$ cat src/rtl/echo_request_arbiter.sv
// rtl/echo_request_arbiter.sv - two-port round-robin echo arbiter over a shared FIFO
// Responses return in issue order; a tag queue remembers which requester owns each entry.
module echo_request_arbiter #(
   parameter int WIDTH = 32,
   parameter int DEPTH = 4
) (
   input  logic             CLK,
   input  logic             RST,
   input  logic             req0_enq__ENA,
   input  logic [WIDTH-1:0] req0_enq_v,
   output logic             req0_enq__RDY,
   input  logic             req1_enq__ENA,
   input  logic [WIDTH-1:0] req1_enq_v,
   output logic             req1_enq__RDY,
   output logic             fifo_enq__ENA,
   output logic [WIDTH-1:0] fifo_enq_v,
   input  logic             fifo_enq__RDY,
   input  logic [WIDTH-1:0] fifo_first,
   input  logic             fifo_first__RDY,
   output logic             fifo_deq__ENA,
   input  logic             fifo_deq__RDY,
   output logic             ind0_echo__ENA,
   output logic [WIDTH-1:0] ind0_echo_v,
   input  logic             ind0_echo__RDY,
   output logic             ind1_echo__ENA,
   output logic [WIDTH-1:0] ind1_echo_v,
   input  logic             ind1_echo__RDY,
   output logic [15:0]      echo_count
);
   localparam int PW = $clog2(DEPTH);
   localparam int CW = $clog2(DEPTH + 1);

   logic             buf0_valid, buf1_valid;
   logic [WIDTH-1:0] buf0_data, buf1_data;
   logic             last_grant;
   logic [DEPTH-1:0] tag_q;
   logic [PW-1:0]    wr_ptr, rd_ptr;
   logic [CW-1:0]    tag_count;
   logic             grant, issue, head_tag, tag_ready, respond;

   always_comb begin
      grant     = (buf0_valid && buf1_valid) ? ~last_grant : buf1_valid;
      // Fullness uses the pre-edge count, so a same-cycle pop never frees a slot early.
      issue     = !RST && fifo_enq__RDY && (tag_count < CW'(DEPTH)) && (buf0_valid || buf1_valid);
      head_tag  = tag_q[rd_ptr];
      tag_ready = head_tag ? ind1_echo__RDY : ind0_echo__RDY;
      respond   = !RST && (tag_count != '0) && fifo_first__RDY && fifo_deq__RDY && tag_ready;
   end

   assign req0_enq__RDY  = !RST && !buf0_valid;
   assign req1_enq__RDY  = !RST && !buf1_valid;
   assign fifo_enq__ENA  = issue;
   assign fifo_enq_v     = grant ? buf1_data : buf0_data;
   assign fifo_deq__ENA  = respond;
   assign ind0_echo__ENA = respond && !head_tag;
   assign ind1_echo__ENA = respond && head_tag;
   assign ind0_echo_v    = fifo_first;
   assign ind1_echo_v    = fifo_first;

   always_ff @(posedge CLK) begin
      if (RST) begin
         buf0_valid <= 1'b0;
         buf1_valid <= 1'b0;
         buf0_data  <= '0;
         buf1_data  <= '0;
         last_grant <= 1'b1;
         tag_q      <= '0;
         wr_ptr     <= '0;
         rd_ptr     <= '0;
         tag_count  <= '0;
         echo_count <= '0;
      end else begin
         // A buffer is only loadable while empty, so it cannot refill in its drain cycle.
         if (req0_enq__ENA && !buf0_valid) begin
            buf0_valid <= 1'b1;
            buf0_data  <= req0_enq_v;
         end else if (issue && !grant) begin
            buf0_valid <= 1'b0;
         end
         if (req1_enq__ENA && !buf1_valid) begin
            buf1_valid <= 1'b1;
            buf1_data  <= req1_enq_v;
         end else if (issue && grant) begin
            buf1_valid <= 1'b0;
         end
         if (issue) begin
            last_grant    <= grant;
            tag_q[wr_ptr] <= grant;
            wr_ptr        <= wr_ptr + PW'(1);
         end
         if (respond) begin
            rd_ptr     <= rd_ptr + PW'(1);
            echo_count <= echo_count + 16'd1;
         end
         case ({issue, respond})
            2'b10:   tag_count <= tag_count + CW'(1);
            2'b01:   tag_count <= tag_count - CW'(1);
            default: tag_count <= tag_count;
         endcase
      end
   end
endmodule

$ cat config.mk
export PLATFORM = ihp-sg13g2
export DESIGN_NAME = echo_request_arbiter
export DESIGN_NICKNAME = d
export VERILOG_FILES = /design/src/rtl/echo_request_arbiter.sv
export SDC_FILE = /design/constraint.sdc
export NUM_CORES = 1
export LEC_CHECK = 0
export BUFFER_PORTS_ARGS = -buffer_cell sg13g2_buf_4
export CORE_ASPECT_RATIO = 1.5
export CORE_MARGIN = 22
export CORE_UTILIZATION = 35
export CTS_CLUSTER_DIAMETER = 30
export DETAILED_ROUTE_END_ITERATION = 16
export PLACE_DENSITY = 0.63
export SETUP_SLACK_MARGIN = 0.5
export SLEW_MARGIN = 20
export SYNTH_ARGS = -nofsm -noshare
export SYNTH_HDL_FRONTEND = slang
export SYNTH_SLANG_ARGS = --single-unit
$ cat constraint.sdc
create_clock -name CLK -period 1.3 [get_ports CLK]
set_clock_uncertainty 0.2 [all_clocks]
set_input_delay 0.26 -clock CLK [delete_from_list [all_inputs] [get_ports CLK]]
set_output_delay 0.26 -clock CLK [all_outputs]
set_load 0.02 [all_outputs]
==> impl_results.md <==
- Skew-Pair Late Insertion Delay: approximately 0.3 ns
- Max Freq: between 0.6 and 0.7 GHz
- # Max-Cap Violations: 0
- Total stage count of the critical path: 5
- Area Growth Syn to Fin: 64.7%
- Antenna cells: 0
- Final Net Count: 924
- Num CTS Buffers: 17
- CP startpoint kind: flip-flop
- Global-route wire length before repair: 32100 µm
- # port buffers: 126
- Via count: around 4300
- R2R Path End: tag_count[1]$_SDFFE_PP0P_
- Synth Warn #: 1
- Setup ws final: -0.265 ns
- Core area: 0.0250 mm²
- Status: finished with violations
- Slew Limit Fails: 0
- Post-Syn Instances: approximately 550
- Initial antenna violation count: 0
- Die area: slightly above 0.04 mm²
- Clk slew on worst S/H paths: 0.03 ns
- HP Class: input pin to flip-flop
- CP endpoint: fifo_deq__ENA
- Critical path's top delay family: multiplexers
- # DRC: 0
- Largest net degree at the start of global routing: 17
- Final instance area: approximately 0.015 mm²
- Routed len/inst: 25.9 µm
- Total I/O pin count: 223
- Tot GR Track Use: 6.92%
- Slew at the pin closest to its max-slew limit: around 0.19 ns
- Final setup violation count: roughly 60
- CP Launch Point: rd_ptr[0]$_SDFFE_PP0P_
- Element type at the critical path end: output port
- Drt total wl: ~21000 µm
- Failing checks: negative hold slack, max-fanout violations, negative setup slack
- Clk sinks: between 90 and 100
- Cell Area, Synth: ~0.009 mm²
- Row count: 51
- Worst Path Class, Setup: flip-flop to output port
- Die height: between 200 and 250 µm
- GR Overflow Total: 0
- Total power: roughly 0.0081 W
- Leakage power total: ~810 nW
- DR WL Metal4: about 520 µm
- Vias in the first global route: around 4600
- Slowest cell on the critical path: mux4_1
- Metal2 WL: 12700 µm
- Largest stage delay, worst path: 0.26 ns
- R2R cell count: 8
- Gpl congestion: 0.545
- # Taps: 0
- Reg2reg start: rd_ptr[0]$_SDFFE_PP0P_
- Share of layout cells above drive strength 1: between 40% and 50%
- Die Wd: around 170 µm
- Unrepaired setup endpoints after global routing: true
- CTS tree: done
- Starting Density: approximately 35%
- DP HPWL: 16000 µm
- DR pass1 iterations: 4
- Tcrit/Tclk final: 120%
- Slew headroom: just over 90%
- Number of distinct library cells after synthesis: 33
- Hold slack: -0.0701 ns
- Crit-path cells: mux4_1, mux2_2, nand2_2, inv_4, buf_8
- Post-place instance area: around 0.012 mm²
- DRT iter0 DRCs: ~250
- Register bit total from synthesis: between 90 and 100
- Longest Clk Path Bufs: 2
- Seq/Total Area, Yosys: between 50% and 60%
- Crit path arrival time: roughly 1.1 ns
- Wire length on Metal3: 8270 µm
- Syn Area/Cell: ~16 µm²
- Cell area power density: ~550 mW/mm²
- Worst Path Buf+Inv: 2
- Detail Route Antenna Nets: 0
- Final Hold Fails: between 60 and 70
- Root Buffer: buf_8
- CTS H-tree lvls: 4
- Final setup TNS: -11.48 ns
- Maximum vdd drop: 8.48 mV
- Pins over their fanout limit: 1
- Reg2Reg Setup Slack: -0.22 ns
- Final min period: between 1.5 and 2 ns
- CP max FO: 3
- Vias per Instance: just over 5
- Required time of the critical path: ~0.84 ns
power breakdown:
group          internal (W)  total, W  switching [W]
Sequential          0.00407   0.00412      0.0000456
Combinational      0.000629   0.00108       0.000456
Clock               0.00194   0.00286       0.000915
worst register-to-register path, stage delays in order, from the launching register on:
cell	delay, ns
dfrbpq_2	0.19
mux4_1	0.26
mux2_2	0.17
buf_2	0.08
buf_8	0.08
buf_8	0.07
nand4_1	0.16
and3_1	0.13
nor3_2	0.07
cells in the final DEF (no fill, tap or decap), types with 4 or more instances in the layout:
cell type	count
nor2_2	5
a21oi_2	41
nor2b_1	8
mux2_1	7
buf_4	104
buf_2	24
and2_1	6
dfrbpq_2	15
buf_1	72
mux2_2	33
nand3_1	8
nand2_1	52
a21oi_1	32
nor2_1	16
inv_1	4
buf_8	53
nand4_1	9
buf_16	37
dfrbpq_1	79
xnor2_1	6
nand2_2	80
xor2_1	8
nand3b_1	5
tiehi	94
o21ai_1	7
worst min path at each step:
stage	start	to	slack, ns	cells past startpoint
3_3_place_gp	buf0_data[1]$_SDFFE_PP0P_	buf0_data[1]$_SDFFE_PP0P_	0.09	2
4_1_cts	req0_enq_v[18]	buf0_data[18]$_SDFFE_PP0P_	-0.09	3
6_report	req0_enq_v[22]	buf0_data[22]$_SDFFE_PP0P_	-0.07	3
2_1_floorplan	buf0_data[0]$_SDFFE_PP0P_	buf0_data[0]$_SDFFE_PP0P_	0.08	2
3_5_place_dp	buf1_data[17]$_SDFFE_PP0P_	buf1_data[17]$_SDFFE_PP0P_	0.09	2
5_1_grt	req1_enq_v[2]	buf1_data[2]$_SDFFE_PP0P_	-0.1	3
final cells by class:
cell class,instances,area [µm²]
Timing Repair Buffer,262,4350
Tie cell,94,682
Clock inverter,2,10.9
Multi-Input combinational cell,344,4030
Clock buffer,28,829
Inverter,6,54.4
Fill cell,1264,10400
Sequential cell,94,4630
synth_stat cells:
cell type	number	area [µm²]
nor4_1	1	10.9
or4_1	1	14.5
nand2_1	131	951
xor2_1	8	116
buf_8	3	70.8
nand2_2	1	10.9
and4_1	3	43.5
nand3b_1	5	63.5
nand4_1	9	98.0
inv_2	1	7.26
mux2_1	39	708
and2_1	6	54.4
o21ai_1	7	63.5
nor2_1	21	152
a21o_1	1	12.7
mux4_1	1	38.1
a21oi_1	73	662
and4_2	1	16.3
mux2_2	1	20.0
buf_4	1	14.5
or2_1	1	9.07
nand2b_1	2	18.1
tiehi	1	7.26
nor2b_1	9	81.6
nor3_1	4	36.3
xnor2_1	6	87.1
nand3_1	8	72.6
buf_1	92	668
or3_1	3	38.1
and3_1	2	25.4
buf_2	6	54.4
dfrbpq_1	94	4600
inv_1	5	27.2
registers in the layout, indices dropped and copies added (netlist names):
signal / count
buf0_data: 32
buf1_data: 32
echo_count: 16
tag_q: 4
tag_count: 3
rd_ptr: 2
wr_ptr: 2
buf0_valid: 1
buf1_valid: 1
last_grant: 1
routing by layer:
metal	vias up	part of all wire (%)	GRT usage, %
Metal5	-	0	0
Metal3	98	39	9.44
Metal2	1915	59	19.3
Metal4	0	2.4	0.163
Metal1	2284	-	-
repair_timing:
| action | 4_1_cts | 5_1_grt |
|---|---|---|
| gates cloned | 0 | 0 |
| endpoints found under the setup margin | 148 | 148 |
| resized for setup | 150 | 60 |
| pin swaps | 13 | 15 |
| endpoints found under the hold margin | 65 | 65 |
| setup buffers | 31 | 13 |
logic make-up after synthesis:
logic type	count (synthesis)	synth area share (%)
AND/OR/NAND/NOR	208	19.2
flip-flops	94	52.0
other	1	0.0819
AO/OA/AOI/OAI	81	8.34
buffers and inverters	108	9.50
XOR/XNOR	14	2.29
multiplexers	41	8.64
stage by stage:
step                utilization [%]  std cells  worst slack, ns
floorplan                         -        640           -0.106
global placement               47.3        756          -0.0569
detailed placement             47.3        756           -0.114
CTS                            56.0        817           -0.290
global route                   58.4        830           -0.324
finish                         58.4        830           -0.265
Note: power is estimated with default switching activity, not from simulation.
